Note: the PDK is modified. The flow below ran on ASAP7 with modified .lib files, in which the cells' delays, pin capacitances and power were randomly rescaled. The results are therefore not those of the original ASAP7. The other PDK files (.lef, .gds, wire RC) are unchanged.

<file path="config.mk">
export PLATFORM = asap7
export DESIGN_NAME = exc_commit_ctrl_flat
export DESIGN_NICKNAME = d
export VERILOG_FILES = /design/src/rtl/exc_commit_ctrl_pkg.sv /design/src/rtl/exc_commit_ctrl_if.sv /design/src/rtl/exc_commit_ctrl.sv /design/src/flat_wrapper.sv
export SDC_FILE = /design/constraint.sdc
export NUM_CORES = 1
export LEC_CHECK = 0
export BC_NLDM_LIB_FILES = /design/modified/asap7sc7p5t_AO_RVT_FF_nldm_211120.lib /design/modified/asap7sc7p5t_INVBUF_RVT_FF_nldm_220122.lib /design/modified/asap7sc7p5t_OA_RVT_FF_nldm_211120.lib /design/modified/asap7sc7p5t_SIMPLE_RVT_FF_nldm_211120.lib /design/modified/asap7sc7p5t_SEQ_RVT_FF_nldm_220123.lib
export BUFFER_PORTS_ARGS = -buffer_cell BUFx2_ASAP7_75t_R
export CAP_MARGIN = 20
export CORE_ASPECT_RATIO = 0.75
export CORE_MARGIN = 1
export CORE_UTILIZATION = 38
export CORNER = BC
export CTS_CLUSTER_SIZE = 14
export DETAILED_ROUTE_END_ITERATION = 6
export PLACE_DENSITY = 0.64
export SLEW_MARGIN = 20
export SYNTH_ARGS = -nofsm -noshare
export SYNTH_HDL_FRONTEND = slang
export SYNTH_SLANG_ARGS = --single-unit
</file>
<file path="constraint.sdc">
# times in ps, capacitances in fF
create_clock -name clk -period 360 [get_ports clk]
set_input_delay 18 -clock clk [delete_from_list [all_inputs] [get_ports clk]]
set_output_delay 18 -clock clk [all_outputs]
set_load 5 [all_outputs]
</file>
<file path="src/rtl/exc_commit_ctrl_pkg.sv">
// Shared CPU definitions: MIPS ExcCode values, exception vectors and the
// state encoding of the exception/ERET commit controller.
package cpu_defs;

  localparam logic [4:0] EXC_INT  = 5'd0;
  localparam logic [4:0] EXC_MOD  = 5'd1;
  localparam logic [4:0] EXC_TLBL = 5'd2;
  localparam logic [4:0] EXC_TLBS = 5'd3;
  localparam logic [4:0] EXC_ADEL = 5'd4;
  localparam logic [4:0] EXC_ADES = 5'd5;
  localparam logic [4:0] EXC_SYS  = 5'd8;
  localparam logic [4:0] EXC_BP   = 5'd9;
  localparam logic [4:0] EXC_RI   = 5'd10;
  localparam logic [4:0] EXC_OV   = 5'd12;

  localparam logic [31:0] VEC_BEV  = 32'hBFC00380;
  localparam logic [31:0] VEC_NORM = 32'h80000180;

  typedef enum logic [1:0] {
    ST_IDLE     = 2'd0,
    ST_FLUSH    = 2'd1,
    ST_REDIRECT = 2'd2
  } exc_state_e;

  function automatic logic [31:0] handler_vec(input logic bev);
    return bev ? VEC_BEV : VEC_NORM;
  endfunction

endpackage

</file>
<file path="src/rtl/exc_commit_ctrl_if.sv">
// Pipeline-side bundle of the exception commit controller. The redirect is a
// valid/ready handshake: redirect_valid and redirect_pc hold stable until a
// cycle with redirect_ready=1, which completes the transfer on that edge.
interface exc_commit_if;
  import cpu_defs::*;

  logic        exc_req;
  logic [4:0]  exc_code;
  logic        exc_badvaddr_valid;
  logic [31:0] exc_badvaddr;
  logic        eret_req;
  logic [31:0] vic_inst_addr;
  logic        vic_is_delayslot;
  logic [7:0]  exp_asid;
  logic        bev;
  logic        ie;
  logic [7:0]  im;
  logic [5:0]  hw_int;
  logic [1:0]  sw_int;
  logic        redirect_ready;

  logic        status_exl;
  logic [31:0] epc;
  logic        cause_bd;
  logic [4:0]  cause_exccode;
  logic [31:0] badvaddr;
  logic [7:0]  exc_asid;
  logic        int_pending;
  logic        flush;
  logic        redirect_valid;
  logic [31:0] redirect_pc;
  logic        busy;
  exc_state_e  dbg_state;

  modport master (
    output exc_req, exc_code, exc_badvaddr_valid, exc_badvaddr, eret_req,
           vic_inst_addr, vic_is_delayslot, exp_asid, bev, ie, im, hw_int,
           sw_int, redirect_ready,
    input  status_exl, epc, cause_bd, cause_exccode, badvaddr, exc_asid,
           int_pending, flush, redirect_valid, redirect_pc, busy, dbg_state
  );

  modport slave (
    input  exc_req, exc_code, exc_badvaddr_valid, exc_badvaddr, eret_req,
           vic_inst_addr, vic_is_delayslot, exp_asid, bev, ie, im, hw_int,
           sw_int, redirect_ready,
    output status_exl, epc, cause_bd, cause_exccode, badvaddr, exc_asid,
           int_pending, flush, redirect_valid, redirect_pc, busy, dbg_state
  );

endinterface

</file>
<file path="src/rtl/exc_commit_ctrl.sv">
// Exception/ERET commit controller: updates the exception CP0 fields, flushes
// the pipeline and holds a PC redirect until IF accepts it.
module exc_commit_ctrl
  import cpu_defs::*;
(
  input  logic        clk,
  input  logic        rst,
  exc_commit_if.slave bus
);

  exc_state_e  state_q, state_d;
  logic        exl_q, exl_d;
  logic [31:0] epc_q, epc_d;
  logic        bd_q, bd_d;
  logic [4:0]  code_q, code_d;
  logic [31:0] badvaddr_q, badvaddr_d;
  logic [7:0]  asid_q, asid_d;
  logic        int_pending_q, int_pending_d;
  logic        flush_q, flush_d;
  logic        rv_q, rv_d;
  logic [31:0] target_q, target_d;

  always_ff @(posedge clk) begin
    if (rst) begin
      state_q       <= ST_IDLE;
      exl_q         <= 1'b1;
      epc_q         <= '0;
      bd_q          <= 1'b0;
      code_q        <= '0;
      badvaddr_q    <= '0;
      asid_q        <= '0;
      int_pending_q <= 1'b0;
      flush_q       <= 1'b0;
      rv_q          <= 1'b0;
      target_q      <= '0;
    end else begin
      state_q       <= state_d;
      exl_q         <= exl_d;
      epc_q         <= epc_d;
      bd_q          <= bd_d;
      code_q        <= code_d;
      badvaddr_q    <= badvaddr_d;
      asid_q        <= asid_d;
      int_pending_q <= int_pending_d;
      flush_q       <= flush_d;
      rv_q          <= rv_d;
      target_q      <= target_d;
    end
  end

  // Requests arriving outside IDLE belong to instructions being flushed.
  always_comb begin
    state_d = state_q;
    case (state_q)
      ST_IDLE:     if (bus.exc_req || bus.eret_req) state_d = ST_FLUSH;
      ST_FLUSH:    state_d = ST_REDIRECT;
      ST_REDIRECT: if (bus.redirect_ready) state_d = ST_IDLE;
      default:     state_d = ST_IDLE;
    endcase
  end

  always_comb begin
    exl_d      = exl_q;
    epc_d      = epc_q;
    bd_d       = bd_q;
    code_d     = code_q;
    badvaddr_d = badvaddr_q;
    asid_d     = asid_q;
    flush_d    = flush_q;
    rv_d       = rv_q;
    target_d   = target_q;
    case (state_q)
      ST_IDLE: begin
        if (bus.exc_req) begin
          // A nested exception keeps the EPC/BD of the original victim.
          if (!exl_q) begin
            epc_d = bus.vic_inst_addr;
            bd_d  = bus.vic_is_delayslot;
          end
          code_d   = bus.exc_code;
          asid_d   = bus.exp_asid;
          exl_d    = 1'b1;
          if (bus.exc_badvaddr_valid) badvaddr_d = bus.exc_badvaddr;
          target_d = handler_vec(bus.bev);
          flush_d  = 1'b1;
        end else if (bus.eret_req) begin
          exl_d    = 1'b0;
          target_d = epc_q;
          flush_d  = 1'b1;
        end
      end
      ST_FLUSH: begin
        flush_d = 1'b1;
        rv_d    = 1'b1;
      end
      ST_REDIRECT: begin
        if (bus.redirect_ready) begin
          flush_d = 1'b0;
          rv_d    = 1'b0;
        end
      end
      default: begin
        flush_d = 1'b0;
        rv_d    = 1'b0;
      end
    endcase
  end

  assign int_pending_d = (|({bus.hw_int, bus.sw_int} & bus.im)) & bus.ie & ~exl_q
                         & (state_q == ST_IDLE);

  assign bus.status_exl     = exl_q;
  assign bus.epc            = epc_q;
  assign bus.cause_bd       = bd_q;
  assign bus.cause_exccode  = code_q;
  assign bus.badvaddr       = badvaddr_q;
  assign bus.exc_asid       = asid_q;
  assign bus.int_pending    = int_pending_q;
  assign bus.flush          = flush_q;
  assign bus.redirect_valid = rv_q;
  assign bus.redirect_pc    = target_q;
  assign bus.busy           = (state_q != ST_IDLE);
  assign bus.dbg_state      = state_q;

endmodule

</file>
<file path="src/flat_wrapper.sv">
// flat-port wrapper written by rule: the top's interface ports become plain ports
module exc_commit_ctrl_flat import cpu_defs::*;
  (clk, rst, bus_exc_req, bus_exc_code, bus_exc_badvaddr_valid, bus_exc_badvaddr, bus_eret_req, bus_vic_inst_addr, bus_vic_is_delayslot, bus_exp_asid, bus_bev, bus_ie, bus_im, bus_hw_int, bus_sw_int, bus_redirect_ready, bus_status_exl, bus_epc, bus_cause_bd, bus_cause_exccode, bus_badvaddr, bus_exc_asid, bus_int_pending, bus_flush, bus_redirect_valid, bus_redirect_pc, bus_busy, bus_dbg_state);
  exc_commit_if bus_i ();
  input  logic clk;
  input  logic rst;
  input wire logic [$bits(bus_i.exc_req)-1:0] bus_exc_req;
  input wire logic [$bits(bus_i.exc_code)-1:0] bus_exc_code;
  input wire logic [$bits(bus_i.exc_badvaddr_valid)-1:0] bus_exc_badvaddr_valid;
  input wire logic [$bits(bus_i.exc_badvaddr)-1:0] bus_exc_badvaddr;
  input wire logic [$bits(bus_i.eret_req)-1:0] bus_eret_req;
  input wire logic [$bits(bus_i.vic_inst_addr)-1:0] bus_vic_inst_addr;
  input wire logic [$bits(bus_i.vic_is_delayslot)-1:0] bus_vic_is_delayslot;
  input wire logic [$bits(bus_i.exp_asid)-1:0] bus_exp_asid;
  input wire logic [$bits(bus_i.bev)-1:0] bus_bev;
  input wire logic [$bits(bus_i.ie)-1:0] bus_ie;
  input wire logic [$bits(bus_i.im)-1:0] bus_im;
  input wire logic [$bits(bus_i.hw_int)-1:0] bus_hw_int;
  input wire logic [$bits(bus_i.sw_int)-1:0] bus_sw_int;
  input wire logic [$bits(bus_i.redirect_ready)-1:0] bus_redirect_ready;
  output wire logic [$bits(bus_i.status_exl)-1:0] bus_status_exl;
  output wire logic [$bits(bus_i.epc)-1:0] bus_epc;
  output wire logic [$bits(bus_i.cause_bd)-1:0] bus_cause_bd;
  output wire logic [$bits(bus_i.cause_exccode)-1:0] bus_cause_exccode;
  output wire logic [$bits(bus_i.badvaddr)-1:0] bus_badvaddr;
  output wire logic [$bits(bus_i.exc_asid)-1:0] bus_exc_asid;
  output wire logic [$bits(bus_i.int_pending)-1:0] bus_int_pending;
  output wire logic [$bits(bus_i.flush)-1:0] bus_flush;
  output wire logic [$bits(bus_i.redirect_valid)-1:0] bus_redirect_valid;
  output wire logic [$bits(bus_i.redirect_pc)-1:0] bus_redirect_pc;
  output wire logic [$bits(bus_i.busy)-1:0] bus_busy;
  output wire logic [$bits(bus_i.dbg_state)-1:0] bus_dbg_state;
  assign bus_i.exc_req = bus_exc_req;
  assign bus_i.exc_code = bus_exc_code;
  assign bus_i.exc_badvaddr_valid = bus_exc_badvaddr_valid;
  assign bus_i.exc_badvaddr = bus_exc_badvaddr;
  assign bus_i.eret_req = bus_eret_req;
  assign bus_i.vic_inst_addr = bus_vic_inst_addr;
  assign bus_i.vic_is_delayslot = bus_vic_is_delayslot;
  assign bus_i.exp_asid = bus_exp_asid;
  assign bus_i.bev = bus_bev;
  assign bus_i.ie = bus_ie;
  assign bus_i.im = bus_im;
  assign bus_i.hw_int = bus_hw_int;
  assign bus_i.sw_int = bus_sw_int;
  assign bus_i.redirect_ready = bus_redirect_ready;
  assign bus_status_exl = bus_i.status_exl;
  assign bus_epc = bus_i.epc;
  assign bus_cause_bd = bus_i.cause_bd;
  assign bus_cause_exccode = bus_i.cause_exccode;
  assign bus_badvaddr = bus_i.badvaddr;
  assign bus_exc_asid = bus_i.exc_asid;
  assign bus_int_pending = bus_i.int_pending;
  assign bus_flush = bus_i.flush;
  assign bus_redirect_valid = bus_i.redirect_valid;
  assign bus_redirect_pc = bus_i.redirect_pc;
  assign bus_busy = bus_i.busy;
  assign bus_dbg_state = bus_i.dbg_state;
  exc_commit_ctrl u_core (.clk(clk), .rst(rst), .bus(bus_i));
endmodule
</file>
<file path="asap7_excerpts/config.mk">
# Excerpt of asap7/config.mk
# A value set with ?= is a default, which the design's own settings replace.
export DONT_USE_CELLS          = *x1p*_ASAP7* *xp*_ASAP7*
export DONT_USE_CELLS          += SDF* ICG*
export IO_PLACER_H             ?= M4
export IO_PLACER_V             ?= M5
export MIN_ROUTING_LAYER       ?= M2
export MIN_CLK_ROUTING_LAYER   ?= M4
export MAX_ROUTING_LAYER       ?= M7
</file>
<file path="asap7_excerpts/tech.lef">
# Excerpt of asap7/lef/asap7_tech_1x_201209.lef
LAYER M1
  TYPE ROUTING ;
  DIRECTION VERTICAL ;
  PITCH 0.036 ;
  WIDTH 0.018 ;
END M1
LAYER M2
  TYPE ROUTING ;
  DIRECTION HORIZONTAL ;
  WIDTH 0.018 ;
  PITCH 0.045 0.036 ;
END M2
LAYER M3
  TYPE ROUTING ;
  DIRECTION VERTICAL ;
  PITCH 0.036 ;
  WIDTH 0.018 ;
END M3
LAYER M4
  TYPE ROUTING ;
  DIRECTION HORIZONTAL ;
  PITCH 0.048 ;
  WIDTH 0.024 ;
END M4
LAYER M5
  TYPE ROUTING ;
  DIRECTION VERTICAL ;
  PITCH 0.048 ;
  WIDTH 0.024 ;
END M5
LAYER M6
  TYPE ROUTING ;
  DIRECTION HORIZONTAL ;
  PITCH 0.064 ;
  WIDTH 0.032 ;
END M6
LAYER M7
  TYPE ROUTING ;
  DIRECTION VERTICAL ;
  PITCH 0.064 ;
  WIDTH 0.032 ;
  TYPE ROUTING ;
  DIRECTION VERTICAL ;
END M7
# Excerpt of asap7/lef/asap7sc7p5t_28_R_1x_220121a.lef
SITE asap7sc7p5t
  CLASS CORE ;
  SIZE 0.054 BY 0.270 ;
END asap7sc7p5t
</file>
<file path="asap7_excerpts/setRC.tcl">
# Excerpt of asap7/setRC.tcl
# kohm/um and fF/um, for estimates until the routed wires are extracted.
set_layer_rc -layer M2 -resistance 4.62311E-02 -capacitance 1.84542E-01
set_layer_rc -layer M3 -resistance 3.63251E-02 -capacitance 1.53955E-01
set_layer_rc -layer M4 -resistance 2.03083E-02 -capacitance 1.89434E-01
set_layer_rc -layer M5 -resistance 1.93005E-02 -capacitance 1.71593E-01
set_layer_rc -layer M6 -resistance 1.18619E-02 -capacitance 1.76146E-01
set_layer_rc -layer M7 -resistance 1.25311E-02 -capacitance 1.47030E-01
set_wire_rc -signal -resistance 3.23151E-02 -capacitance 1.73323E-01
set_wire_rc -clock -resistance 5.13971E-02 -capacitance 1.44549E-01
</file>
<file path="asap7_excerpts/modified/cells.lib">
/* modified .lib: these are not the original PDK's values */
/* An excerpt, not the whole library; the values are the modified ones that the flow read. Cells:
   for some kinds of gate, the type with the most instances after synthesis of the first run. Some
   cells of the worst setup path after synthesis of the first run are included. Delay tables are
   given for some arcs of that path, cut to the rows and columns near its slews and loads. Of an
   arc's conditions, only those that set its delay on the path are kept. Further tables are
   examples, with their first few index points only. All files have the units and conditions of the
   first. Everything else is left out. */
/* /design/modified/asap7sc7p5t_AO_RVT_FF_nldm_211120.lib (modified) */
library (asap7sc7p5t_AO_RVT_FF_nldm_211120) {
  delay_model : table_lookup;
  capacitive_load_unit (1,ff);
  leakage_power_unit : "1pW";
  time_unit : "1ps";
  voltage_unit : "1V";
  nom_voltage : 0.77;
  lu_table_template (delay_template_7x7_x1) {
    variable_1 : input_net_transition;
    variable_2 : total_output_net_capacitance;
  }
  cell (AO21x1_ASAP7_75t_R) {
    area : 0.08748;
    leakage_power () {
      value : 67.2524;
    }
    pin (Y) {
      direction : output;
      function : "(A1 * A2) + (B)";
      timing () {
        related_pin : "A1";
        timing_sense : positive_unate;
        timing_type : combinational;
        cell_rise (delay_template_7x7_x1) {
          index_1 ("5, 10, 20");
          index_2 ("0.72, 1.44, 2.88");
          values ( \
            "17.3508, 20.5516, 26.2848", \
            "18.5862, 21.7923, 27.5178", \
            "20.6317, 23.8964, 29.6829" \
          );
        }
      }
    }
    pin (A1) {
      direction : input;
      capacitance : 0.452606;
    }
    pin (A2) {
      direction : input;
      capacitance : 0.462946;
    }
    pin (B) {
      direction : input;
      capacitance : 0.463158;
    }
  }
}
/* /design/modified/asap7sc7p5t_INVBUF_RVT_FF_nldm_220122.lib (modified) */
library (asap7sc7p5t_INVBUF_RVT_FF_nldm_211120) {
  lu_table_template (delay_template_7x7_x1) {
    variable_1 : input_net_transition;
    variable_2 : total_output_net_capacitance;
  }
  power_lut_template (power_template_7x7_x1) {
    variable_1 : input_transition_time;
    variable_2 : total_output_net_capacitance;
  }
  cell (BUFx2_ASAP7_75t_R) {
    area : 0.0729;
    leakage_power () {
      value : 41.7497;
    }
    pin (Y) {
      direction : output;
      function : "A";
      internal_power () {
        related_pin : "A";
        rise_power (power_template_7x7_x1) {
          index_1 ("5, 10, 20");
          index_2 ("1.44, 2.88");
          values ( \
            "0.157715, 0.164912", \
            "0.152994, 0.159261", \
            "0.148986, 0.153364" \
          );
        }
      }
    }
    pin (A) {
      direction : input;
      capacitance : 0.438552;
    }
  }
  cell (BUFx3_ASAP7_75t_R) {
    area : 0.08748;
    pin (Y) {
      direction : output;
      function : "A";
      timing () {
        related_pin : "A";
        timing_sense : positive_unate;
        timing_type : combinational;
        cell_rise (delay_template_7x7_x1) {
          index_1 ("5, 10");
          index_2 ("1.44, 2.88");
          values ( \
            "17.8626, 20.4369", \
            "20.2168, 22.7575" \
          );
        }
      }
    }
    pin (A) {
      direction : input;
      capacitance : 0.52707;
    }
  }
  cell (INVx1_ASAP7_75t_R) {
    area : 0.04374;
    leakage_power () {
      value : 15.0035;
    }
    pin (Y) {
      direction : output;
      function : "!A";
    }
    pin (A) {
      direction : input;
      capacitance : 0.526461;
    }
  }
  cell (INVx4_ASAP7_75t_R) {
    area : 0.08748;
    pin (Y) {
      direction : output;
      function : "!A";
      timing () {
        related_pin : "A";
        timing_sense : negative_unate;
        timing_type : combinational;
        cell_fall (delay_template_7x7_x1) {
          index_1 ("5, 10, 20, 40");
          index_2 ("2.88, 5.76, 11.52, 23.04");
          values ( \
            "6.85364, 9.46579, 14.5038, 24.6408", \
            "8.50985, 11.7459, 16.9356, 27.1228", \
            "10.6951, 14.9166, 21.4199, 31.8412", \
            "13.3822, 19.0849, 27.7638, 40.8205" \
          );
        }
      }
    }
    pin (A) {
      direction : input;
      capacitance : 1.99684;
    }
  }
}
/* /design/modified/asap7sc7p5t_OA_RVT_FF_nldm_211120.lib (modified) */
library (asap7sc7p5t_OA_RVT_FF_nldm_211120) {
  lu_table_template (delay_template_7x7_x1) {
    variable_1 : input_net_transition;
    variable_2 : total_output_net_capacitance;
  }
  power_lut_template (power_template_7x7_x1) {
    variable_1 : input_transition_time;
    variable_2 : total_output_net_capacitance;
  }
  cell (OA211x2_ASAP7_75t_R) {
    area : 0.11664;
    leakage_power () {
      value : 75.8103;
    }
    pin (Y) {
      direction : output;
      function : "(A1 * B * C) + (A2 * B * C)";
      timing () {
        related_pin : "B";
        timing_sense : positive_unate;
        timing_type : combinational;
        when : "(A1 * !A2 * C)";
        cell_rise (delay_template_7x7_x1) {
          index_1 ("20, 40, 80");
          index_2 ("1.44, 2.88, 5.76");
          values ( \
            "24.7596, 27.834, 32.9431", \
            "28.3341, 31.4348, 36.6112", \
            "33.3552, 36.5593, 41.7959" \
          );
        }
      }
      internal_power () {
        related_pin : "C";
        when : "(!A1 * A2 * B)";
        rise_power (power_template_7x7_x1) {
          index_1 ("5, 10");
          index_2 ("1.44, 2.88");
          values ( \
            "0.186241, 0.191109", \
            "0.184514, 0.189217" \
          );
        }
      }
    }
    pin (A1) {
      direction : input;
      capacitance : 0.351758;
    }
    pin (A2) {
      direction : input;
      capacitance : 0.370772;
    }
    pin (B) {
      direction : input;
      capacitance : 0.284061;
    }
    pin (C) {
      direction : input;
      capacitance : 0.29072;
    }
  }
}
/* /design/modified/asap7sc7p5t_SIMPLE_RVT_FF_nldm_211120.lib (modified) */
library (asap7sc7p5t_SIMPLE_RVT_FF_nldm_250407) {
  lu_table_template (delay_template_7x7) {
    variable_1 : input_net_transition;
    variable_2 : total_output_net_capacitance;
  }
  cell (AND2x4_ASAP7_75t_R) {
    area : 0.1458;
    cell_leakage_power : 144.399;
    leakage_power () {
      value : 144.399;
    }
    pin (Y) {
      direction : output;
      function : "(A * B)";
      timing () {
        related_pin : "B";
        timing_sense : positive_unate;
        timing_type : combinational;
        cell_rise (delay_template_7x7) {
          index_1 ("20, 40");
          index_2 ("2.88, 5.76, 11.52");
          values ( \
            "24.2332, 27.5923, 33.3734", \
            "28.7237, 32.1297, 38.0127" \
          );
        }
      }
    }
    pin (A) {
      direction : input;
      capacitance : 0.755954;
    }
    pin (B) {
      direction : input;
      capacitance : 0.728491;
    }
  }
  cell (NAND2x1_ASAP7_75t_R) {
    area : 0.08748;
    cell_leakage_power : 56.9578;
    leakage_power () {
      value : 56.9578;
    }
    pin (Y) {
      direction : output;
      function : "(!A) + (!B)";
      timing () {
        related_pin : "B";
        timing_sense : negative_unate;
        timing_type : combinational;
        cell_rise (delay_template_7x7) {
          index_1 ("10, 20");
          index_2 ("0.72, 1.44");
          values ( \
            "13.1105, 16.6595", \
            "16.8776, 21.5712" \
          );
        }
      }
    }
    pin (A) {
      direction : input;
      capacitance : 1.02503;
    }
    pin (B) {
      direction : input;
      capacitance : 1.02652;
    }
  }
  cell (NOR2x1_ASAP7_75t_R) {
    area : 0.08748;
    cell_leakage_power : 27.9825;
    leakage_power () {
      value : 27.9825;
    }
    pin (Y) {
      direction : output;
      function : "(!A * !B)";
      timing () {
        related_pin : "A";
        timing_sense : negative_unate;
        timing_type : combinational;
        cell_rise (delay_template_7x7) {
          index_1 ("5, 10");
          index_2 ("0.72, 1.44, 2.88");
          values ( \
            "6.79579, 8.68784, 12.3885", \
            "8.01646, 9.9689, 13.688" \
          );
        }
      }
    }
    pin (A) {
      direction : input;
      capacitance : 0.762608;
    }
    pin (B) {
      direction : input;
      capacitance : 0.772933;
    }
  }
  cell (OR2x2_ASAP7_75t_R) {
    area : 0.08748;
    cell_leakage_power : 83.3032;
    leakage_power () {
      value : 83.3032;
    }
    pin (Y) {
      direction : output;
      function : "(A) + (B)";
    }
    pin (A) {
      direction : input;
      capacitance : 0.493742;
    }
    pin (B) {
      direction : input;
      capacitance : 0.491956;
    }
  }
  cell (OR3x1_ASAP7_75t_R) {
    area : 0.08748;
    pin (Y) {
      direction : output;
      function : "(A) + (B) + (C)";
      timing () {
        related_pin : "C";
        timing_sense : positive_unate;
        timing_type : combinational;
        cell_fall (delay_template_7x7) {
          index_1 ("5, 10, 20");
          index_2 ("0.72, 1.44, 2.88");
          values ( \
            "17.9708, 20.3068, 24.1828", \
            "18.7756, 21.1107, 24.9857", \
            "20.325, 22.6494, 26.5262" \
          );
        }
      }
    }
    pin (A) {
      direction : input;
      capacitance : 0.562178;
    }
    pin (B) {
      direction : input;
      capacitance : 0.527341;
    }
    pin (C) {
      direction : input;
      capacitance : 0.55579;
    }
  }
}
/* /design/modified/asap7sc7p5t_SEQ_RVT_FF_nldm_220123.lib (modified) */
library (asap7sc7p5t_SEQ_RVT_FF_nldm_220123) {
  lu_table_template (delay_template_7x7) {
    variable_1 : input_net_transition;
    variable_2 : total_output_net_capacitance;
  }
  power_lut_template (passive_power_template_7x1) {
    variable_1 : input_transition_time;
  }
  cell (DFFHQNx1_ASAP7_75t_R) {
    area : 0.2916;
    leakage_power () {
      value : 72.335;
    }
    pin (QN) {
      direction : output;
      function : "IQN";
      timing () {
        related_pin : "CLK";
        timing_sense : non_unate;
        timing_type : rising_edge;
        cell_rise (delay_template_7x7) {
          index_1 ("5, 10");
          index_2 ("0.72, 1.44, 2.88, 5.76");
          values ( \
            "42.8687, 47.0995, 54.0168, 65.5949", \
            "44.8663, 49.0465, 55.9717, 67.5758" \
          );
        }
      }
    }
    pin (CLK) {
      direction : input;
      capacitance : 0.52723;
      internal_power () {
        when : "(!D * !QN)";
        fall_power (passive_power_template_7x1) {
          index_1 ("5, 10");
          values ( \
            "0.678842, 0.673363" \
          );
        }
      }
    }
    pin (D) {
      direction : input;
      capacitance : 0.627563;
    }
    ff (IQN,IQNN) {
      clocked_on : "CLK";
      next_state : "!D";
    }
  }
}
</file>
The following results are with the modified .lib, not the original.
# [Cells and area after synthesis of the first run, for the excerpt's cell types]
[synth_cell_usage] cell="INVx1" count=119 area_um2=5.205
[synth_cell_usage] cell="DFFHQNx1" count=116 area_um2=33.826
[synth_cell_usage] cell="BUFx2" count=96 area_um2=6.998
[synth_cell_usage] cell="OA211x2" count=78 area_um2=9.098
[synth_cell_usage] cell="NAND2x1" count=38 area_um2=3.324
[synth_cell_usage] cell="AO21x1" count=37 area_um2=3.237
[synth_cell_usage] cell="BUFx3" count=16 area_um2=1.400
[synth_cell_usage] cell="OR2x2" count=13 area_um2=1.137
[synth_cell_usage] cell="OR3x1" count=3 area_um2=0.262
[synth_cell_usage] cell="NOR2x1" count=2 area_um2=0.175
[synth_cell_usage] cell="AND2x4" count=1 area_um2=0.146
[synth_cell_usage] cell="INVx4" count=1 area_um2=0.087
[synth_cell_usage] cell="other types (11)" count=57 area_um2=7.625
[synth_cell_usage] cell="total" count=577 area_um2=72.521

# [Worst setup path after synthesis of the first run, arc by arc]
# No wires, ideal clock.
[synth_path_start] path_type="flip-flop to flip-flop" launch_clock_arrival_ps=0.0
[synth_path_arcs] cell="DFFHQNx1" pins="CLK to QN" edges="rise to rise" input_transition_ps=0.0 fanout=5 load_fF=2.85 arc_delay_ps=51.9
[synth_path_arcs] cell="AND2x4" pins="B to Y" edges="rise to rise" input_transition_ps=32.7 fanout=3 load_fF=3.37 arc_delay_ps=27.7
[synth_path_arcs] cell="INVx4" pins="A to Y" edges="rise to fall" input_transition_ps=12.9 fanout=5 load_fF=7.42 arc_delay_ps=14.3
[synth_path_arcs] cell="OR3x1" pins="C to Y" edges="fall to fall" input_transition_ps=18.3 fanout=1 load_fF=0.53 arc_delay_ps=19.4
[synth_path_arcs] cell="BUFx3" pins="A to Y" edges="fall to fall" input_transition_ps=7.7 fanout=3 load_fF=3.03 arc_delay_ps=22.8
[synth_path_arcs] cell="BUFx12f" pins="A to Y" edges="fall to fall" input_transition_ps=13.0 fanout=10 load_fF=9.71 arc_delay_ps=24.6
[synth_path_arcs] cell="BUFx12f" pins="A to Y" edges="fall to fall" input_transition_ps=13.2 fanout=10 load_fF=8.30 arc_delay_ps=24.0
[synth_path_arcs] cell="NAND2x1" pins="B to Y" edges="fall to rise" input_transition_ps=12.1 fanout=1 load_fF=0.28 arc_delay_ps=11.6
[synth_path_arcs] cell="OA211x2" pins="B to Y" edges="rise to rise" input_transition_ps=20.2 fanout=1 load_fF=0.53 arc_delay_ps=22.8
[synth_path_arcs] cell="BUFx3" pins="A to Y" edges="rise to rise" input_transition_ps=8.1 fanout=1 load_fF=0.63 arc_delay_ps=17.9
[synth_path_end] arrival_time_ps=237.0 required_time_ps=340.8 setup_slack_ps=103.7

The following results are with the modified .lib, not the original.
==> results.md, run 1 <==
- The max capacitance violation total is 0.
- The arrival time at the worst endpoint is slightly below 400 ps.
- The proportion of total power due to net switching is 0.3023.
- The first detailed-routing pass took 4 iterations.
- The share of flip-flops with an asynchronous set or reset is 0.
- The detailed-routing wirelength on M2 is between 600 and 700 um.
- The clock input transition at the sequential cells of the worst setup and hold paths is 16 ps.
- After the first detailed-routing iteration, the DRC count stood at 108.
- In the finished design, the share of the clock period the worst path needs comes to 0.8786.
- The transition time at the pin with the least slew margin is 208.7 ps.
- The worst hold-check path type is input pin to flop.
- The summed instance area of the synthesized netlist is approximately 73 um2.
- For this run, the register share of the synthesized area comes to 0.4664.
- The cell sitting at the root of the clock tree is a BUFx4_ASAP7_75t_R.
- The cell leakage power is 34.78 nW.
- The setup total negative slack is 0 ps.
- In the routed layout, each cell is associated on average with a via count of slightly above 6.
- The number of nets in the synthesized netlist is 679.
- STA classifies the critical path endpoint as a flop.
- Global routing finished with a remaining overflow of 0.
- Measured along the x axis, the die boundary spans between 15 and 20 um.
- The number of failing hold endpoints at the final stage is 0.
- Of all cell types, the one taking the most synthesized area is DFFHQNx1_ASAP7_75t_R.
- The wire length on M4 is about 220 um.
- Setup violations remaining at the end of the flow were counted as 0.
- The largest clock skew in the final design is 4.646 ps.
- Across every metal layer, demand over resource in global routing totals 0.08554.
- By count the netlist is led by 119 x INVx1_ASAP7_75t_R, 116 x DFFHQNx1_ASAP7_75t_R, 96 x BUFx2_ASAP7_75t_R.
- The starting utilization of the core area is 0.3845.
- The DRC violation count after routing is 0.
- The H-tree was split into 4 levels.
- The area added between synthesis and finish is 45.84%.
- The routed via count is 6434.
- Synthesis inferred around 120 register bits.
- The floorplan has 44 rows.
- For this run, the number of Yosys warnings is 1.
- The first global-routing pass estimated 2770 um of wire.
- The worst setup path is of the flop to flop kind.
- The setup slack of the worst register-to-register path is roughly 44 ps.
- The run finished with clean final reports.
- Setup repair after global routing left no endpoint under its margin.
- In this run the power density over the cells is 11390 nW/um2.
- Among all flip-flop cells after synthesis, the most frequent one is DFFHQNx1_ASAP7_75t_R.
- Post-CTS timing repair inserted 0 buffers for setup.
- Yosys attributes the largest share of cell area to DFFHQNx1_ASAP7_75t_R 47%, OA211x2_ASAP7_75t_R 13%, BUFx2_ASAP7_75t_R 9.7%.
- The share of total power dissipated in combinational logic is 0.229.
- Dividing the detail-routed wire length by the instance count gives between 1.5 and 2 um.
- In the final layout, the multi-input gates occupy 24.42 um2.
- The sequential cells in the finished layout cover a total of 33.83 um2.
- The internal power consumption is approximately 840 uW.
- The congestion estimate from routability-driven global placement came to 0.5363.
- The share of the synthesized area in the top cell type is 0.4664.
- The number of nets in the layout is approximately 1100.
- The I/O pin total is 219.
- The average instance in the mapped netlist occupies 0.1257 um2.
- The maximum number of buffers from clock root to sink is 2.
- On the final layout, the worst hold slack is ~6.7 ps.
- The final HPWL from detailed placement is 1177 um.
- 0 antenna diodes ended up in the layout.
- Static timing analysis puts the maximum clock frequency at 3.162 GHz.
- The number of clock sinks is 116.
- Yosys instantiated no cell more often than INVx1_ASAP7_75t_R.
- The detail route stage leaves a number of antenna-violating nets equal to 0.
- The share of final-layout standard cells stronger than drive strength 1 is 0.6309.
- In this run the standard cell core region covers about 190 um2.
- TritonCTS built the clock tree.
- The clock network fraction of total power is 0.344.
- The post-layout utilization of the core is 0.5608.
- The type of origin of the critical path is a flop.
- The data required time at the worst endpoint is around 440 ps.
- The die covers between 200 and 300 um2.
- The total CTS buffers is 17.
- Measured against its own limit, the worst slew margin works out to 0.3478.
- The sequential power share is 0.427.
- The number of input and output port buffers inserted is between 200 and 250.
- Before CTS, the worst setup slack after placement is 100.6 ps.
- The max-slew violation count is 0.
- The net load switching power is 364.0 uW.
- In the detailed route, the total length drawn on M3 is roughly 900 um.
- The total chip power is 1.204 mW.
- After detailed routing, the total wire length is 1864 um.
- The number of filler cells placed in the layout is 927.
- The maximum VDD drop is 5.063 mV.
- The number of standard cells after synthesis is roughly 580.
- In this run the worst path has a maximum fanout of 66.
- The maximum number of pins on one net before global-route repair is 67.
- In this run, distinct cell masters in the synthesized netlist total 23.
- In this run the vertical extent of the chip is 13.96 um.
- Once routing completed, OpenROAD measured the worst setup slack at 43.69 ps.
- The post-route minimum period is 316.3 ps.
- The number of global-route vias before repair is 5933.
- The insertion delay to the later sink of the worst-skew pair is 89 ps.
-- repair_timing --
action	CTS	global route
setup endpoints to repair	0	0
hold buffers	162	91
gates resized for setup	0	0
hold endpoints to repair	112	47
-- area by class of cell --
cell class                 instances  area share
clock buffer                      19     0.03405
tap                               88     0.02426
clock inverter                    13     0.01130
inverter                         121     0.05059
multi-input combinational        226      0.2309
timing repair buffer             475      0.3291
sequential                       116      0.3198
-- routing by layer --
metal | up-vias | global-route usage | part of all wire
M7 | - | 0 | 0
M6 | 0 | 0 | 0
M5 | 0 | 0.03303 | 0.051
M4 | 124 | 0.04567 | 0.12
M3 | 452 | 0.1602 | 0.47
M2 | 3303 | 0.1809 | 0.36
M1 | 2555 | - | -
-- flip-flops by register name (all words and copies together) (netlist names), 2 cells and up --
register                  count
u_core.bus.badvaddr          32
u_core.bus.dbg_state          2
u_core.bus.exc_asid           8
u_core.bus.epc               32
u_core.bus.cause_exccode      5
u_core.bus.redirect_pc       32
-- worst paths after layout --
path / from / endpoint / depth (start not counted)
setup / recovery: u_core.bus.dbg_state[1] / u_core.bus.epc[18] / 7
hold / removal: bus_ie / u_core.bus.int_pending / 5
setup reg to reg: u_core.bus.dbg_state[1] / u_core.bus.epc[18] / 7
hold reg to reg: u_core.bus.redirect_pc[8] / u_core.bus.redirect_pc[8] / 1
-- cell families (layout without fill, tap and decap cells) --
family,after synthesis,after routing,synth area share
DFF,116,116,0.4664
AOI/OAI and AO/OA,165,165,0.2616
buffers and inverters,235,628,0.1968
and+or+nand+nor,61,61,0.07519
-- placed cells by master (no fill, tap or decap), types with 2 or more instances in the layout --
| cell type | n |
|---|---|
| AO21x1_ASAP7_75t_R | 37 |
| AO22x1_ASAP7_75t_R | 4 |
| BUFx10_ASAP7_75t_R | 16 |
| BUFx2_ASAP7_75t_R | 471 |
| BUFx3_ASAP7_75t_R | 2 |
| BUFx5_ASAP7_75t_R | 2 |
| BUFx6f_ASAP7_75t_R | 2 |
| DFFHQNx1_ASAP7_75t_R | 116 |
| INVx1_ASAP7_75t_R | 119 |
| INVx2_ASAP7_75t_R | 7 |
| INVx4_ASAP7_75t_R | 5 |
| NAND2x1_ASAP7_75t_R | 38 |
| NOR2x1_ASAP7_75t_R | 2 |
| OA211x2_ASAP7_75t_R | 78 |
| OA21x2_ASAP7_75t_R | 11 |
| OAI21x1_ASAP7_75t_R | 4 |
| OAI22x1_ASAP7_75t_R | 29 |
| OR2x2_ASAP7_75t_R | 13 |
| OR3x1_ASAP7_75t_R | 3 |
| OR4x1_ASAP7_75t_R | 2 |
-- power by group through the flow --
stage | sequential [mW] | clock [mW] | combinational [mW]
floorplan | 0.528 | 0 | 0.187
finish | 0.514 | 0.414 | 0.275
global route | 0.516 | 0.438 | 0.288
global placement | 0.530 | 0 | 0.220
CTS | 0.514 | 0.421 | 0.254
detailed placement | 0.531 | 0 | 0.223
-- stage by stage --
stage / cells / instance area [um2]
CTS: 967 / 99.13
floorplan: 577 / 72.52
global route: 1058 / 105.8
global placement: 773 / 82.52
detailed placement: 773 / 82.52
finish: 1058 / 105.8
-- worst max-delay path, stage by stage (launching register included) --
cell	delay [ps]
DFFHQNx1_ASAP7_75t_R	62
AND2x4_ASAP7_75t_R	27
INVx4_ASAP7_75t_R	10
OR3x1_ASAP7_75t_R	20
BUFx6f_ASAP7_75t_R	30
NAND2x1_ASAP7_75t_R	46
OA211x2_ASAP7_75t_R	28
BUFx2_ASAP7_75t_R	22
Power figures use the tool's default switching activity.
==> inputs of run 2 (changes only) <==
- BUFFER_PORTS_ARGS: -buffer_cell BUFx2_ASAP7_75t_R -> -buffer_cell BUFx4_ASAP7_75t_R
- clock period: 360 -> 380 ps (I/O delays scaled with it)
The following results are with the modified .lib, not the original.
==> run 2 against run 1 <==
  * Worst setup slack improved by 46 ps
  * Register-to-register slack improved by 46 ps
  * First-iteration DRC count increased by 30%
  * Power decreased by 3.0%
  * Via count decreased by 0.68%
  * Global-route usage increased by 0.17 points
  * Core utilization increased by 3.4 points
==> results.md, run 2 (same netlist as run 1, synthesis figures left out) <==
- The number of input and output port buffers inserted is 218.
- The cell leakage power is 38.32 nW.
- At the end of routability-driven placement, the weighted congestion stood at 0.5461.
- The final setup violation count is 0.
- The number of global-route vias before repair is 5902.
- The critical path class is flop to flop.
- The insertion delay to the later sink of the worst-skew pair is 89 ps.
- After filler insertion, the fill cell instance count of the layout stands at 915.
- The placeable core region is 188.6 um2.
- Global routing finished with a remaining overflow of 0.
- The smallest clock period supported by the final layout is computed as 290.3 ps.
- The number of failing hold endpoints at the final stage is 0.
- The routed via count is 6390.
- The start point of the worst min-delay path is bus_exc_req.
- The highest achievable clock rate is 3.445 GHz.
- The data required time at the worst endpoint is 458 ps.
- The launch point of the worst path is u_core.bus.dbg_state[1].
- The global-route wire length before repair is 2818 um.
- The starting utilization of the core area is 0.3845.
- The die area is 250.7 um2.
- The floorplan die width is 17.95 um.
- The worst setup margin is 89.71 ps.
- In the layout the commonest cells are 253 x BUFx2_ASAP7_75t_R, 219 x BUFx4_ASAP7_75t_R, 119 x INVx1_ASAP7_75t_R.
- The H-tree was split into 4 levels.
- Setup repair after global routing left no endpoint under its margin.
- The number of clock sinks is 116.
- For the final database, setup skew stands at 4.083 ps.
- Prior to clock tree synthesis, the placed netlist has a worst setup slack of about 110 ps.
- The total of cells resized after clock tree synthesis is 0.
- The worst slew slack as a fraction of its limit is 0.3601.
- The share of final-layout standard cells stronger than drive strength 1 is 0.6305.
- After floorplanning, the core was divided into 44 placement rows.
- VDD sags by at most 5.058 mV.
- The CTS tree is done.
- In this run the post-CTS setup repair buffer count came out at 0.
- The maximum fanout encountered on the critical timing path is 26.
- Measured along the y axis, the die boundary spans 13.96 um.
- The count of antenna-violating nets left after detailed routing is 0.
- STA classifies the critical path endpoint as a flop.
- The maximum number of buffers from clock root to sink is 2.
- For this design the top-level I/O count stands at approximately 220.
- Entering global routing, the biggest net connects 50 pins.
- The max-slew violation count is 0.
- Data on the critical path arrives at its endpoint at 369 ps.
- For this run, the total global-route usage over all layers was measured as 0.08728.
- The largest single stage delay on the critical path is 61 ps.
- After the first detailed-routing iteration, the DRC count stood at 140.
- The repair_antennas step left the layout with diodes totalling 0.
- The setup total negative slack is 0 ps.
- The number of search-and-repair iterations in the first detailed-routing pass is 3.
- The path class of the tightest hold or removal check is input pin to flop.
- The detailed-route wire length per cell is ~1.8 um.
- The flow ran to the end, and the final reports show no timing, DRC or antenna violations.
- Detailed placement finished with a half-perimeter wire length of 1213 um.
- Across the run, the number of max-cap violations was 0.
- The largest individual stage delay along the critical path comes from the cell DFFHQNx1_ASAP7_75t_R.
- The launching point of the worst reg2reg path is u_core.bus.dbg_state[1].
- For the pin with the worst max-slew slack, the measured transition is 204.8 ps.
- The total chip power is 1.169 mW.
- The total CTS buffers is 17.
- The most common cell after layout, fill and taps aside is BUFx2_ASAP7_75t_R.
- The final critical-path share of the clock period is 0.7639.
- Clock-pin slew was measured on the worst setup and hold paths at ~16 ps.
- The area added between synthesis and finish is 54.66%.
- The cell area power density is 10420 nW/um2.
- Wires add up to 1902 um.
- The number of nets in the layout is approximately 1100.
- The signal on the critical path passes through AND2x4 -> INVx4 -> OR3x1 -> BUFx6f -> NAND2x1 -> OA211x2 -> BUFx2.
- Using the TritonRoute via totals, the vias-per-cell ratio works out to 6.045.
- STA classifies the critical path startpoint as a flop.
- The clock root buffer is BUFx4_ASAP7_75t_R.
- In the routed design, unresolved DRC markers number 0.
- Measured on the finished design, the core utilization comes to 0.5947.
run 2: cell types whose count changed in the layout (fill, tap and decap cells not counted), sizes merged:
cell | before | now
INV | 133 | 131
BUF | 494 | 495
run 2: final timing paths:
kind                                end  slack, ps  cells after the start
max reg2reg           u_core.bus.epc[3]         90                      7
max                   u_core.bus.epc[3]         90                      7
min reg2reg  u_core.bus.redirect_pc[31]         41                      1
min           u_core.bus.redirect_pc[7]         10                      5
run 2: what timing repair did:
| action | CTS | global route |
|---|---|---|
| hold buffers | 162 | 91 |
| endpoints found under the setup margin | 0 | 0 |
| hold endpoints to repair | 95 | 40 |
run 2: through the flow:
| step | cell area, um2 | hold slack [ps] | std cells |
|---|---|---|---|
| floorplan | 72.52 | 24.80 | 577 |
| global placement | 88.88 | 40.80 | 773 |
| detailed placement | 88.88 | 41.00 | 773 |
| CTS | 105.5 | -40.94 | 966 |
| global route | 112.2 | 7.256 | 1057 |
| finish | 112.2 | 9.803 | 1057 |
run 2: layout make-up:
| type | instances | area (um2) | area share |
|---|---|---|---|
| Timing Repair Buffer | 475 | 41.16 | 0.3670 |
| Sequential cell | 116 | 33.83 | 0.3016 |
| Multi-Input combinational cell | 226 | 24.42 | 0.2177 |
| Inverter | 121 | 5.351 | 0.04771 |
| Clock buffer | 20 | 3.718 | 0.03315 |
| Tap cell | 88 | 2.566 | 0.02288 |
| Clock inverter | 11 | 1.123 | 0.01001 |
run 2: worst max-delay path, delay by kind of cell, from the launching register on:
family | cells | cell delay, ps
AND/OR/NAND/NOR | 3 | 100
buffers and inverters | 3 | 85
flip-flops | 1 | 61
AO/OA/AOI/OAI | 1 | 24
run 2: power breakdown:
part	internal, mW	switching (mW)
Sequential	0.471	0.0170
Combinational	0.146	0.137
Clock	0.207	0.192
Total	0.823	0.346
run 2: routing by layer:
metal  track usage  wire, um  part of all wire  vias up
M1               -         -                 -     2554
M2          0.1903       723              0.38     3288
M3          0.1641       896              0.47      426
M4         0.04365       194              0.10      122
M5         0.02960        87             0.046        0
M6               0         0                 0        0
M7               0         0                 0        -
==> inputs of run 3 (changes only) <==
- ABC_AREA: unset -> 1
- PLACE_DENSITY: 0.64 -> 0.65
- clock period: 380 -> 260 ps (I/O delays scaled with it)
The following results are with the modified .lib, not the original.
==> run 3 against run 2 <==
  * Area after synthesis up 19%
  * Non-clock buffer count up 27
  * Largest cell class unchanged
  * First-iteration DRC count down 39%
  * Hold slack worse by 7.0 ps
  * Routed wire length up 14%
  * Combinational power up 86%
  * Highest routed layer unchanged
  * Power up 57%
==> results.md, run 3 <==
- The net load switching power is between 600 and 700 uW.
- The global-route wire length before repair is 3312 um.
- The final critical-path share of the clock period is 0.9426.
- Each instance of the synthesized netlist takes up on average between 0.1 and 0.15 um2.
- Of the post-synthesis cell area, the dominant cell type holds 0.3911.
- TritonCTS built the clock tree.
- The share of the Yosys chip area taken by registers is 0.3911.
- The final setup violation count is 0.
- The starting utilization of the core area is 0.3838.
- In this run the clock root is driven by a BUFx4_ASAP7_75t_R.
- From synthesis to final layout, the design area changed by 54.60%.
- The most common cell after layout, fill and taps aside is BUFx2_ASAP7_75t_R.
- In the layout the commonest cells are 264 x BUFx2_ASAP7_75t_R, 217 x BUFx4_ASAP7_75t_R, 142 x NOR2x1_ASAP7_75t_R.
- In the final layout, the share of cells above drive strength 1 is 0.4918.
- Detailed placement finished with a half-perimeter wire length of 1440 um.
- The total detailed-routing wirelength is 2162 um.
- The floorplan step defined a die boundary enclosing 292.6 um2.
- Sorting the synthesized cells by how often they occur yields 142 x NOR2x1_ASAP7_75t_R, 127 x INVx1_ASAP7_75t_R, 116 x DFFHQNx1_ASAP7_75t_R.
- The number of failing hold endpoints at the final stage is 0.
- Of the total power, the share spent switching nets is 0.3448.
- For flop-to-flop paths, the worst setup slack is 15 ps.
- In the synthesized netlist the dominant register cell turns out to be DFFHQNx1_ASAP7_75t_R.
- STA puts the critical path data required time at 338 ps.
- After detailed routing, the average wire length per cell comes to around 1.7 um.
- The worst hold-check path type is input pin to flop.
- Clock skew on the completed layout was measured at about 4.1 ps.
- Counting flops and latches in the post-synthesis netlist gives 116.
- The endpoint class of the critical path is a flop.
- The filler cells instantiated in the layout total 1203.
- Of the total power, combinational logic draws 0.287.
- The routability congestion estimate is 0.5463.
- The sequential cells in the finished layout cover a total of 33.83 um2.
- The worst slew slack as a fraction of its limit is 0.5794.
- The total CTS buffers is 17.
- In this run the number of H-tree levels came out at 4.
- The cell area power density is roughly 14000 nW/um2.
- Of the total power, the clock network draws 0.326.
- The number of core rows is 48.
- For this design the top-level I/O count stands at between 200 and 250.
- Across the VDD grid, the largest voltage drop is 4.630 mV.
- The floorplan step set the die height to 15.07 um.
- The finished layout holds between 1000 and 1500 standard cells, fillers aside.
- The count of placed standard cells including taps is 960.
- The setup total negative slack is 0 ps.
- Along the worst path, the maximum fanout reaches 24.
- Internal power comes to 1.205 mW.
- Summing all multi-input logic gate instances after layout gives 42.12 um2.
- Setup repair after global routing left no endpoint under its margin.
- The type of origin of the critical path is a flop.
- The global route total overflow is 0.
- After detailed routing, the number of remaining DRC violations is 0.
- The cell type contributing the most total cell area after synthesis is DFFHQNx1_ASAP7_75t_R.
- The critical path is of the flop to flop type.
- The most common cell in the netlist is NOR2x1_ASAP7_75t_R.
- The post-layout utilization of the core is 0.5934.
- The maximum number of pins on one net before global-route repair is 45.
- Dividing the detail-routed via count by the number of cells gives 5.696.
- The number of global-route vias before repair came to 6758.
- After clock tree synthesis, the clock-pin slew on the worst setup and hold paths is 18 ps.
- The synthesized netlist occupies a cell area of roughly 86 um2.
- After the last flow step, the layout net total stands at 1250.
- The distinct cell type count of the synthesized netlist is 15.
- The sequential power share is 0.388.
- In this run the deepest clock path goes through 2 buffers.
- The global router's overall resource usage is 0.08935.
- After the first detailed-routing iteration, the DRC count stood at 86.
- The routed via count is 7160.
- Counting every instance in the synthesized netlist gives 691.
- The antenna diode count is 0.
- The placeable core region is 225.3 um2.
- The max capacitance violation total is 0.
- Ranked by total cell area, the synthesized netlist is headed by DFFHQNx1_ASAP7_75t_R 39%, NOR2x1_ASAP7_75t_R 14%, OAI21x1_ASAP7_75t_R 13%.
- The insertion delay to the later sink of the worst-skew pair is ~89 ps.
- Of all flip-flops after synthesis, the portion carrying an async set or reset was 0.
- In this run the tool buffered the top-level ports with roughly 220 buffer cells.
- The count of antenna-violating nets left after detailed routing is 0.
- The number of search-and-repair iterations in the first detailed-routing pass is 4.
- The flow ran to the end, and the final reports show no timing, DRC or antenna violations.
- Derived from the worst setup path, the maximum achievable clock frequency is between 4 and 5 GHz.
- The transition time at the pin with the least slew margin is 134.6 ps.
- The number of warnings issued by yosys is 1.
- At the worst endpoint, the arrival time is approximately 320 ps.
- The number of nets handed over by synthesis was 793.
- The post-route minimum period is 245.1 ps.
- The cell leakage power is 42.94 nW.
- The number of clock sinks is 116.
- The max-slew violation count came to 0.
- The floorplan die width is 19.42 um.
==> run 3: cell types whose count changed after synthesis, moves of 4 or more <==
cell / change
NOR3x1_ASAP7_75t_R: +68
AO21x1_ASAP7_75t_R: -37
NOR2x1_ASAP7_75t_R: +140
BUFx3_ASAP7_75t_R: -9
OAI21x1_ASAP7_75t_R: +94
OA211x2_ASAP7_75t_R: -77
OAI22x1_ASAP7_75t_R: -29
OA21x2_ASAP7_75t_R: +18
OR2x2_ASAP7_75t_R: -13
AO22x1_ASAP7_75t_R: -4
INVx1_ASAP7_75t_R: +8
AOI21x1_ASAP7_75t_R: +13
BUFx2_ASAP7_75t_R: -40
NAND2x1_ASAP7_75t_R: -11
==> run 3: path summary, 6_finish.rpt <==
kind	from	end	cells after the start
worst min register to register	u_core.bus.epc[23]	u_core.bus.redirect_pc[23]	2
worst max-delay path	u_core.bus.dbg_state[0]	u_core.bus.epc[6]	7
worst max register to register	u_core.bus.dbg_state[0]	u_core.bus.epc[6]	7
worst min-delay path	bus_exc_badvaddr_valid	u_core.bus.badvaddr[29]	5
==> run 3: layout make-up <==
class / instances / share of cell area
timing repair buffer: 502 / 0.3276
multi-input combinational: 381 / 0.3150
inverter: 130 / 0.04340
tap: 96 / 0.02094
clock buffer: 18 / 0.02606
clock inverter: 14 / 0.01407
sequential: 116 / 0.2530
==> run 3: timing repair <==
item                                    4_1_cts  5_1_grt
endpoints found under the setup margin        2        2
gates resized for setup                       1        3
hold buffers                                201       63
hold endpoints to repair                    116       53
setup buffers                                 0        2
==> run 3: per-layer routing <==
metal  track usage  vias to the layer above  routed length (um)
M7               0                        -                   0
M3          0.1577                      401                 954
M6               0                        0                   0
M4         0.05748                      121                 280
M5         0.03207                        0                  92
M1               -                     3015                   -
M2          0.1937                     3623                 836
==> run 3: worst max-delay path: stages (launching register included) <==
cell	delay [ps]
DFFHQNx1_ASAP7_75t_R	55
INVx3_ASAP7_75t_R	21
NOR2x2_ASAP7_75t_R	16
NAND2x2_ASAP7_75t_R	28
BUFx6f_ASAP7_75t_R	39
NOR3x1_ASAP7_75t_R	16
BUFx2_ASAP7_75t_R	27
NOR2x1_ASAP7_75t_R	8
==> run 3: kinds of logic after synthesis <==
group / share of synthesized area
and+or+nand+nor: 0.3004
AOI/OAI and AO/OA: 0.1866
DFF: 0.3911
buffers and inverters: 0.1219
==> run 3: through the flow <==
step	area (um2)	hold slack, ps	total power [mW]	setup slack [ps]
4_1_cts	128.9	-53.27	1.835	1.140
3_5_place_dp	109.0	39.78	1.200	29.07
5_1_grt	133.7	0.1485	1.905	3.538
3_3_place_gp	109.0	39.33	1.200	35.02
2_1_floorplan	86.49	8.885	1.054	24.21
6_report	133.7	2.841	1.839	14.92
==> run 3: power groups by stage <==
stage | sequential (mW) | clock, mW | combinational [mW]
after global placement | 0.735 | 0 | 0.464
after floorplan | 0.734 | 0 | 0.320
final | 0.713 | 0.599 | 0.527
after global routing | 0.714 | 0.636 | 0.554
after CTS | 0.713 | 0.610 | 0.511
after detailed placement | 0.736 | 0 | 0.465
